File: config.mk
export PLATFORM = asap7
export DESIGN_NAME = rom_access_arbiter
export DESIGN_NICKNAME = d
export VERILOG_FILES = /design/src/rtl/rom_access_arbiter.sv
export SDC_FILE = /design/constraint.sdc
export NUM_CORES = 1
export LEC_CHECK = 0
export ABC_AREA = 1
export BUFFER_PORTS_ARGS = -buffer_cell BUFx4_ASAP7_75t_R
export CORE_MARGIN = 2.5
export CORE_UTILIZATION = 29
export CORNER = TC
export CTS_BUF_LIST = BUFx4_ASAP7_75t_R BUFx8_ASAP7_75t_R BUFx16f_ASAP7_75t_R
export CTS_CLUSTER_SIZE = 30
export DETAILED_ROUTE_END_ITERATION = 16
export GPL_ROUTABILITY_DRIVEN = 0
export SLEW_MARGIN = 20
export SYNTH_ARGS = -nofsm -noshare
export SYNTH_HDL_FRONTEND = slang
export SYNTH_SLANG_ARGS = --single-unit
File: constraint.sdc
# times in ps, capacitances in fF
create_clock -name clock -period 540 [get_ports clock]
set_input_delay 108 -clock clock [delete_from_list [all_inputs] [get_ports clock]]
set_output_delay 108 -clock clock [all_outputs]
set_load 5 [all_outputs]
File: src/rtl/rom_access_arbiter.sv
// rom_access_arbiter: shares one async ROM between IF and LD ports with bounded IF starvation
module rom_access_arbiter #(
    parameter int WIDTH    = 32,
    parameter int DEPTH    = 2048,
    parameter int MAX_WAIT = 4
) (
    input  logic             clock,
    input  logic             reset,
    input  logic             if_req,
    input  logic [WIDTH-1:0] if_addr,
    output logic             if_gnt,
    output logic             if_rvalid,
    output logic [WIDTH-1:0] if_rdata,
    output logic             if_err,
    input  logic             ld_req,
    input  logic [WIDTH-1:0] ld_addr,
    output logic             ld_gnt,
    output logic             ld_rvalid,
    output logic [WIDTH-1:0] ld_rdata,
    output logic             ld_err,
    output logic [WIDTH-1:0] rom_address,
    input  logic [WIDTH-1:0] rom_rdata
);
    localparam int SW = $clog2(MAX_WAIT + 1);
    localparam logic [SW-1:0] MAX_W = SW'(MAX_WAIT);
    localparam logic [WIDTH-1:0] DEPTH_W = WIDTH'(DEPTH);

    logic [SW-1:0]    starve;
    logic [SW-1:0]    starve_next;
    logic             bad;
    logic [WIDTH-1:0] data;

    // LD wins by default; IF wins alone or once it has been denied MAX_WAIT times in a row
    always_comb begin
        if_gnt      = if_req & (~ld_req | (starve == MAX_W));
        ld_gnt      = ld_req & ~if_gnt;
        rom_address = if_gnt ? if_addr : ld_gnt ? ld_addr : '0;
        bad         = (|rom_address[1:0]) | ({2'b00, rom_address[WIDTH-1:2]} >= DEPTH_W);
        data        = bad ? '0 : rom_rdata;
        starve_next = (~if_req | if_gnt) ? '0 : (starve == MAX_W) ? MAX_W : starve + 1'b1;
    end

    // starvation counter and one-cycle registered responses
    always_ff @(posedge clock) begin
        if (reset) begin
            starve    <= '0;
            if_rvalid <= 1'b0;
            if_err    <= 1'b0;
            if_rdata  <= '0;
            ld_rvalid <= 1'b0;
            ld_err    <= 1'b0;
            ld_rdata  <= '0;
        end else begin
            starve    <= starve_next;
            if_rvalid <= if_gnt;
            if_err    <= if_gnt & bad;
            ld_rvalid <= ld_gnt;
            ld_err    <= ld_gnt & bad;
            if (if_gnt) if_rdata <= data;
            if (ld_gnt) ld_rdata <= data;
        end
    end
endmodule

==> metrics, run 1 <==
Die Area=359.5 um^2; DR WL/cell=about 2.4 um; switching pwr=121.9 uW; path depth of the worst reg2reg path=11; initial DRC count=113; CP Launch Type=flop; final setup vio count=0; Netlist cell types=22; fraction of layout cells with a size suffix above 1=a little over a third; Multi-input gate area=26.99 um^2; Final Max Tran Viols=0; sw frac=32.05%; critical path class=reg2out; drt total wl=approximately 1800 um; Seq pwr share=44.1%; status=complete, no violations; post-route M2 wirelength=between 600 and 700 um; RSZ-0062 raised after global routing=false; actual slew at the worst max-slew pin=170.3 ps; FF/Latch Area=just over 20 um^2; Comb power frac=30.7%; CTS Buf Count=9; final count of hold timing violations=0; pwr dens=just under 5000 nW/um^2; cell internal pwr=258.3 uW; R2R Setup Slk=123 ps; Post-DRT Antenna Nets=0; CP Capture Type=primary output; CP required=432 ps; worst reg2reg path endpoint=if_rdata[3]; leakage=0.06937 uW; Syn Nets=559; Row Count=50; post-DP HPWL=1515 um; relative slew slack=46.79%; Max Clk Rate=about 2100 MHz; Syn Inst Count=459; setup TNS=0 ps; Clock Power Share=roughly 25%; Total GRT Usage=6.064%; Clock Pin Slew Worst Setup and Hold Paths=23 ps; CTS tree=built; crit path DAT=375 ps; fin crit period=483.3 ps; Avg Vias per Cell=6.046; final total power=approximately 380 uW; Min-Delay Path Class=reg2reg; number of port buffers=201; clk root buf=BUFx4; worst r2r src=starve[1]; Final Skew=3.772 ps; Max-cap violations=0; hold_ws=66.40 ps; largest net degree at the start of global routing=68; CP max FO=31; number of remaining DRC errors=0; Clk Latency, worst-skew pair=63 ps; cts hold-fix bufs=0; Initial Utilization=30.17%; synth-to-layout area growth=39.44%; final period utilization=between 80% and 90%; Ys Warns=1; CORE AREA=between 150 and 200 um^2; First-pass DRT Iterations=4; Mapped Area=56.53 um^2; Post-CTS Setup Bufs=0; Worst setup endpoint=if_gnt; WL M3=678 um; Ant. Diodes=0; nets@finish=748; post-CTS sizing=0; M4 wire len=438 um; syn avg cell area=between 0.1 and 0.15 um^2; Vias=4,553; chip height=18.96 um; worst vdd ir=1241 uV; I/O Pins=202; post-synthesis sequential area ratio=36.63%; Synth Register Bits=71; FILL cells=981; Die Width=18.96 um; H-tree levels=3; first-pass GRT wire length=about 2700 um; CTS Sinks=71; vias in the first global route=4,603; grt total ovfl=0; buffer depth of the longest clock path=2; CP Launch Point=starve[1]
==> cells in the final DEF, fill, tap and decap left out <==
cell type,count
BUFx6f,4
BUFx4,213
NAND2x1,7
AND2x2,2
DFFHQNx1,71
OAI22x1,11
AOI21x1,64
INVx1,112
NOR2x2,4
NAND2x2,2
AO32x1,11
NOR3x1,1
NAND3x1,36
INVx2,4
OAI21x1,4
AO21x1,69
AND3x1,3
BUFx3,7
OR3x1,2
NOR2x1,24
INVx3,2
==> routing by layer <==
metal	vias to the layer above	part of all wire (%)	global-route usage, %
M7	-	0	0
M6	0	0	0
M5	0	5.5	2.259
M4	72	24	8.053
M3	349	37	9.532
M2	2288	33	10.68
M1	1844	-	-
==> synthesized netlist by cell type (all sizes together) <==
| cell type | n | area share (%) |
|---|---|---|
| INV | 114 | 8.8 |
| AOI21 | 64 | 13 |
| NOR2 | 28 | 4.7 |
| NOR3 | 1 | 0.28 |
| DFFHQN | 71 | 37 |
| AO32 | 11 | 2.3 |
| OAI22 | 11 | 2.8 |
| NAND2 | 9 | 1.6 |
| NAND3 | 36 | 10 |
| AND2 | 2 | 0.31 |
| OR3 | 2 | 0.31 |
| AO21 | 69 | 11 |
| AND3 | 3 | 0.46 |
| OAI21 | 4 | 0.83 |
| BUF | 34 | 6.8 |
==> state kept, by name (all words and copies together), names as in the netlist <==
signal,flops
if_rdata,32
ld_rvalid,1
ld_err,1
starve,3
ld_rdata,32
if_err,1
if_rvalid,1
==> per-stage QoR <==
stage	setup WS, ps	cell area (um^2)	utilization (%)	cells
after floorplan	140.2	56.53	-	459
after CTS	56.97	78.82	42.07	753
after global routing	40.53	78.82	42.07	753
after global placement	74.70	77.33	41.28	737
final	56.73	78.82	42.07	753
after detailed placement	64.02	77.33	41.28	737
==> cells by family after synthesis <==
logic type	after synthesis	share of synthesized area, %
compound gates	159	29.82
simple gates	81	17.93
buf+inv	148	15.63
flops	71	36.63
==> worst min path at each step <==
stage	start	end	depth (start not counted)
after CTS	ld_rdata[7]	ld_rdata[7]	2
after global routing	ld_rdata[4]	ld_rdata[4]	2
final	if_rdata[15]	if_rdata[15]	2
after detailed placement	if_rdata[12]	if_rdata[12]	2
after floorplan	if_rdata[19]	if_rdata[19]	2
after global placement	ld_rdata[31]	ld_rdata[31]	2
==> critical path: stages, from the launching register on <==
cell      delay, ps
DFFHQNx1         72
NAND2x2          24
OAI21x1          18
NAND2x2          70
BUFx3            62
INVx2            15
BUFx4            34
==> cell type report <==
class / instances / area share [%]
Clock buffer: 12 / 1.554
Clock inverter: 4 / 0.3330
Inverter: 114 / 6.363
Multi-Input combinational cell: 240 / 34.24
Sequential cell: 71 / 26.27
Tap cell: 100 / 3.700
Timing Repair Buffer: 212 / 27.54
==> power groups by stage <==
stage          sequential, uW  clock, uW  combinational (uW)
3_3_place_gp              174          0                 118
2_1_floorplan             173          0                69.5
3_5_place_dp              174          0                 118
5_1_grt                   168        102                 122
6_report                  168       95.9                 117
4_1_cts                   168       97.0                 118
Power figures use the tool's default switching activity.
==> inputs of run 2 (changes only) <==
--- a/config.mk
+++ b/config.mk
@@ -5,7 +5,6 @@
 export SDC_FILE = /design/constraint.sdc
 export NUM_CORES = 1
 export LEC_CHECK = 0
-export ABC_AREA = 1
 export BUFFER_PORTS_ARGS = -buffer_cell BUFx4_ASAP7_75t_R
 export CORE_MARGIN = 2.5
 export CORE_UTILIZATION = 29
==> constraint.sdc (replaced) <==
# times in ps, capacitances in fF
create_clock -name clock -period 405 [get_ports clock]
set_input_delay 81 -clock clock [delete_from_list [all_inputs] [get_ports clock]]
set_output_delay 81 -clock clock [all_outputs]
set_load 5 [all_outputs]
==> run 2 against run 1 <==
Compared with the run above: total power is 43% higher; worst hold slack worse by 4.3 ps; largest cell class unchanged; register-to-register slack worse by 96 ps; synthesized cell count is 23% higher; final cell count is 14% higher; largest power group unchanged; clock skew is 1.1 ps higher.
==> metrics, run 2 <==
status=complete, no violations; chip height=19.75 um (+4.2%); CTS Sinks=71 (unchanged); setup TNS=0 ps (unchanged); Row Count=53 (+6.0%); Synth Register Bits=71 (unchanged); Max-cap violations=0 (unchanged); Area contributors post-synth=DFFHQNx1 33%, AND3x1 13%, INVx1 7.5%; Die Width=19.75 um (+4.2%); grt total ovfl=0 (unchanged); Avg Vias per Cell=6.977 (+15%); FILL cells=1,086 (+11%); I/O Pins=202 (unchanged); First-pass DRT Iterations=4 (unchanged); H-tree levels=3 (unchanged); first-pass GRT wire length=3214 um (+19%); Netlist cell types=32 (+45%); worst reg2reg path endpoint=if_rdata[3]; number of remaining DRC errors=0 (unchanged); Clk Latency, worst-skew pair=64 ps (+2 ps); Mapped Area=63.13 um^2 (+12%); final period utilization=97.97%; CTS Buf Count=9 (unchanged); Final Skew=4.907 ps (+1.135 ps); Top Registers=if_rdata: 32 flops, ld_rdata: 32 flops, starve: 3 flops; Initial Utilization=30.04% (-0.14 points); critical path class=reg2out; clk root buf=BUFx4; final setup vio count=0 (unchanged); Syn Nets=664 (+19%); FF/Latch Area=20.70 um^2 (unchanged); Min-Delay Path Class=in2reg; relative slew slack=71.65% (+25 points); worst vdd ir=1616 uV (+30%); CP Launch Type=flop; Ys Warns=1 (unchanged); top-count cell post-synth=INVx1; fraction of layout cells with a size suffix above 1=48.74% (+12 points); buffer depth of the longest clock path=2 (unchanged); final core utilization=41.85% (-0.22 points); CP Launch Point=starve[1]; Post-synth top flop=DFFHQNx1; dpl cell area=83.89 um^2 (+8.5%); nets@finish=848 (+13%); pwr dens=6193 nW/um^2 (+28%); fin area=87.96 um^2 (+12%); Final Max Tran Viols=0 (unchanged); Ant. Diodes=0 (unchanged); post-synth top area share=32.79% (-3.8 points); initial DRC count=229 (+100%); CP required=324 ps (-108 ps); path depth of the worst reg2reg path=11 (unchanged); Max Clk Rate=approximately 2500 MHz; leakage=0.09311 uW (+34%); R2R Setup Slk=27 ps (-96 ps); final count of hold timing violations=0 (unchanged); CP Capture Type=primary output; drt total wl=2216 um (+21%); area leader, netlist=DFFHQNx1; Clock Pin Slew Worst Setup and Hold Paths=25 ps (+3 ps); fin crit period=around 400 ps; Post-DRT Antenna Nets=0 (unchanged); post-synthesis sequential area ratio=32.79% (-3.8 points); actual slew at the worst max-slew pin=90.71 ps (-79.55 ps); hold_ws=62.06 ps (-4.345 ps); crit path DAT=316 ps (-59 ps); CTS tree=built; number of port buffers=201 (unchanged); CORE AREA=210.2 um^2 (+12%); worst r2r src=starve[1]; post-DP HPWL=1659 um (+9.5%); Multi-input gate area=32.48 um^2 (+20%); RSZ-0062 raised after global routing=true; vias in the first global route=5,749 (+25%); top cells by count, synth=108 x INVx1, 93 x AND3x1, 71 x DFFHQNx1; largest net degree at the start of global routing=67 (-1.5%); Die Area=390.2 um^2 (+8.5%); CP max FO=33 (+6.5%); Vias=5,993 (+32%); DR WL/cell=2.580 um (+6.2%); post-synthesis async set-or-reset flop share=0% (unchanged); most frequent cells in the layout=201 x BUFx4, 107 x INVx1, 93 x AND3x1; syn avg cell area=0.1119 um^2 (-9.1%); Worst setup endpoint=ld_gnt; most common cell after layout, fill and taps aside=BUFx4; Syn Inst Count=564 (+23%); Total GRT Usage=6.548% (+0.48 points); synth-to-layout area growth=39.33% (about the same)
run 2: what timing repair did:
item	CTS	global route
hold buffers	0	0
cloned	1	1
setup buffers	4	5
resized for setup	9	19
endpoints found under the setup margin	33	20
pin swaps	3	4
run 2: how the worst min path moves through the flow:
| stage | startpoint | slack [ps] | end | cells past startpoint |
|---|---|---|---|---|
| global route | rom_rdata[21] | 58 | if_rdata[21] | 3 |
| CTS | if_req | 59 | starve[0] | 3 |
| global placement | ld_rdata[30] | 77 | ld_rdata[30] | 3 |
| finish | if_req | 62 | starve[0] | 3 |
| floorplan | starve[0] | 74 | starve[0] | 1 |
| detailed placement | ld_rdata[0] | 77 | ld_rdata[0] | 3 |
run 2: stage by stage:
stage | power [uW] | worst slack (ps) | instances
after detailed placement | 380.7 | 12.24 | 832
after global routing | 560.1 | -2.155 | 859
after global placement | 380.0 | 23.06 | 832
final | 544.7 | 8.209 | 859
after CTS | 544.8 | 0.7759 | 853
after floorplan | 324.6 | 3.115 | 564
run 2: cell type report:
type,instances,share of cell area [%]
clock buffers,13,2.089
clock inverters,3,0.2486
inverters,112,5.785
multi-input cells,325,36.93
flip-flops and latches,71,23.54
well taps,106,3.514
repair buffers,228,27.80
repair inverters,1,0.09945
run 2: power breakdown:
| part | leakage, uW | internal [uW] | switching (uW) |
|---|---|---|---|
| clock | 0.00269 | 88.6 | 78.8 |
| sequential | 0.0157 | 214 | 1.79 |
| combinational | 0.0747 | 79.0 | 82.9 |
| total | 0.0931 | 381 | 163 |
run 2: metal layers:
metal | part of all wire, % | wire length, um | track usage [%]
M5 | 5.0 | 110 | 2.413
M6 | 0 | 0 | 0
M3 | 40 | 886 | 11.10
M2 | 32 | 709 | 11.63
M7 | 0 | 0 | 0
M4 | 23 | 509 | 7.597
run 2: kinds of logic (layout without fill, tap and decap cells):
group / count (synthesis) / after routing / share of synthesized area [%]
DFF: 71 / 71 / 32.79
AOI/OAI and AO/OA: 171 / 171 / 29.40
xor gates and xnor gates: 2 / 2 / 0.5081
and+or+nand+nor: 152 / 152 / 21.50
buffers and inverters: 168 / 357 / 15.80
run 2: worst max-delay path, cell delays in order (launching register included):
cell	delay, ps
DFFHQNx1	61
INVx2	11
OR3x1	33
AO21x2	33
INVx6	10
OR2x6	22
INVx6	10
BUFx16f	22
BUFx12f	30
==> inputs of run 3 (changes only) <==
--- a/config.mk
+++ b/config.mk
@@ -5,6 +5,7 @@
 export SDC_FILE = /design/constraint.sdc
 export NUM_CORES = 1
 export LEC_CHECK = 0
+export ABC_AREA = 1
 export BUFFER_PORTS_ARGS = -buffer_cell BUFx4_ASAP7_75t_R
 export CORE_MARGIN = 2.5
 export CORE_UTILIZATION = 29
==> run 3 against run 2 <==
Compared with the run above: total power down 6.2%; maximum frequency up 2.0%; clock-buffer cell count down 1; worst hold slack worse by 5.3 ps; first-iteration DRC count down 51%; sequential cell count unchanged; critical path depth down 2; via count down 23%; highest routed layer unchanged; largest cell class unchanged; sequential power up 4%; final cell count down 11%; core utilization up 0.83 points.
==> metrics, run 3 (synthesized netlist as in run 1, its figures left out) <==
sw frac=31.06% (+1.1 points); FILL cells=969 (-11%); post-layout worst setup margin=15.99 ps (+7.780 ps); actual slew at the worst max-slew pin=150.2 ps (+59.53 ps); Clock Power Share=25.2% (-5.5 points); DR WL/cell=2.460 um (-4.6%); chip height=18.96 um (-4.0%); status=complete, no violations; Final Skew=3.925 ps (-0.9814 ps); crit path DAT=308 ps (-8 ps); number of port buffers=201 (unchanged); final setup vio count=0 (unchanged); CP required=324 ps (about the same); number of remaining DRC errors=0 (unchanged); drt total wl=1877 um (-15%); fin area=79.96 um^2 (-9.1%); setup TNS=0 ps (unchanged); H-tree levels=3 (unchanged); Final Max Tran Viols=0 (unchanged); M3 Use GR=10.12% (-0.98 points); vias in the first global route=4,679 (-19%); Clock Pin Slew Worst Setup and Hold Paths=22 ps (-4 ps); switching pwr=158.7 uW (-2.9%); Seq pwr share=43.8% (+4.3 points); grt total ovfl=0 (unchanged); Vias=4,611 (-23%); Ant. Diodes=0 (unchanged); post-DP HPWL=1539 um (-7.2%); clk root buf=BUFx4; relative slew slack=53.05% (-19 points); Clk Latency, worst-skew pair=62 ps (-3 ps); leakage=0.07122 uW (-24%); synth-to-layout area growth=41.45%; first-pass GRT wire length=2763 um (-14%); busiest layer in global routing=M2; Comb power frac=31.0% (+1.3 points); buffer depth of the longest clock path=2 (unchanged); fraction of layout cells with a size suffix above 1=37.41% (-11 points); Initial Utilization=30.17% (+0.14 points); cell mode on critical path=NAND2x2; Die Width=18.96 um (-4.0%); CTS Sinks=71 (unchanged); Cell Chain, Critical Path=NAND2x2 -> OAI21x1 -> NAND2x2 -> BUFx6f -> OAI22x1 -> BUFx4; cell internal pwr=352.3 uW (-7.6%); Place WS=11.01 ps (-1.235 ps); RSZ-0062 raised after global routing=false; Min-Delay Path Class=in2reg; Die Area=359.5 um^2 (-7.9%); I/O Pins=202 (unchanged); Total GRT Usage=6.187% (-0.36 points); First-pass DRT Iterations=4 (unchanged); CTS Buf Count=9 (unchanged); largest net degree at the start of global routing=68 (+1.5%); CP max stage cell=DFFHQNx1; Post-DRT Antenna Nets=0 (unchanged); nets@finish=761 (-10%); Top delay family on crit path=buffers and inverters; Multi-input gate area=26.99 um^2 (-17%); CTS tree=built; final count of hold timing violations=0 (unchanged); final period utilization=96.05% (-1.9 points); GR Layer Usage M2=10.91% (-0.72 points); most common cell after layout, fill and taps aside=BUFx4; dpl cell area=77.51 um^2 (-7.6%); CP max FO=23 (-30%); crit path buf inv count=2 (-3); fin crit period=389.0 ps (-7.780 ps); Top Registers=if_rdata: 32 flops, ld_rdata: 32 flops, starve: 3 flops; CP Capture Type=primary output; most frequent cells in the layout=211 x BUFx4, 112 x INVx1, 71 x DFFHQNx1; Global Route M4 Usage=7.806% (+0.21 points); Avg Vias per Cell=6.043 (-13%); Max-cap violations=0 (unchanged); Row Count=50 (-5.7%); CP Launch Type=flop; initial DRC count=112 (-51%); FF/Latch Area=20.70 um^2 (unchanged); slowest stage delay, CP=69 ps (+7 ps); critical path class=reg2out; Max Clk Rate=2571 MHz (+2.0%); CORE AREA=187.4 um^2 (-11%); pwr dens=6392 nW/um^2 (+3.2%); final total power=511.1 uW (-6.2%); worst vdd ir=1558 uV (-3.6%)
run 3: final cells by class:
type	instances	share of cell area (%)
clock buffers	12	1.714
clock inverters	1	0.09117
inverters	114	6.291
multi-input cells	240	33.75
flip-flops and latches	71	25.89
well taps	100	3.647
repair buffers	225	28.61
run 3: final timing paths:
path / startpoint / slack, ps / to / cells after the start
setup / recovery: starve[1] / 16 / rom_address[25] / 6
setup reg to reg: starve[0] / 42 / if_rdata[10] / 12
hold reg to reg: if_rdata[13] / 66 / if_rdata[13] / 2
hold / removal: rom_rdata[14] / 57 / if_rdata[14] / 3
run 3: timing repair:
action	4_1_cts	5_1_grt
hold endpoints to repair	0	0
gates resized for setup	1	1
pin swaps	1	1
setup buffers	3	8
hold buffers	0	0
setup endpoints to repair	16	12
run 3: metrics by stage:
stage | hold slack [ps] | std cells | util (%)
after detailed placement | 66.17 | 739 | 41.37
after global routing | 52.64 | 763 | 42.68
after floorplan | 64.43 | 459 | -
final | 56.74 | 763 | 42.68
after global placement | 66.17 | 739 | 41.37
after CTS | 53.58 | 755 | 42.29
run 3: per-layer routing:
layer | wire length (um) | up-vias | share of wire [%]
M3 | 732 | 353 | 39
M2 | 611 | 2311 | 33
M1 | - | 1867 | -
M5 | 92 | 0 | 4.9
M7 | 0 | - | 0
M6 | 0 | 0 | 0
M4 | 440 | 80 | 23
run 3: power by group through the flow:
stage / sequential [uW] / clock (uW) / combinational [uW]
2_1_floorplan: 231 / 0 / 92.7
6_report: 224 / 129 / 158
3_5_place_dp: 232 / 0 / 158
5_1_grt: 224 / 138 / 166
3_3_place_gp: 232 / 0 / 157
4_1_cts: 224 / 131 / 159
run 3: tightest hold or removal path: cells and delay by family:
kind                   cells  cell delay (ps)
AOI/OAI and AO/OA          1               11
buffers and inverters      1               22
and+or+nand+nor            1               18
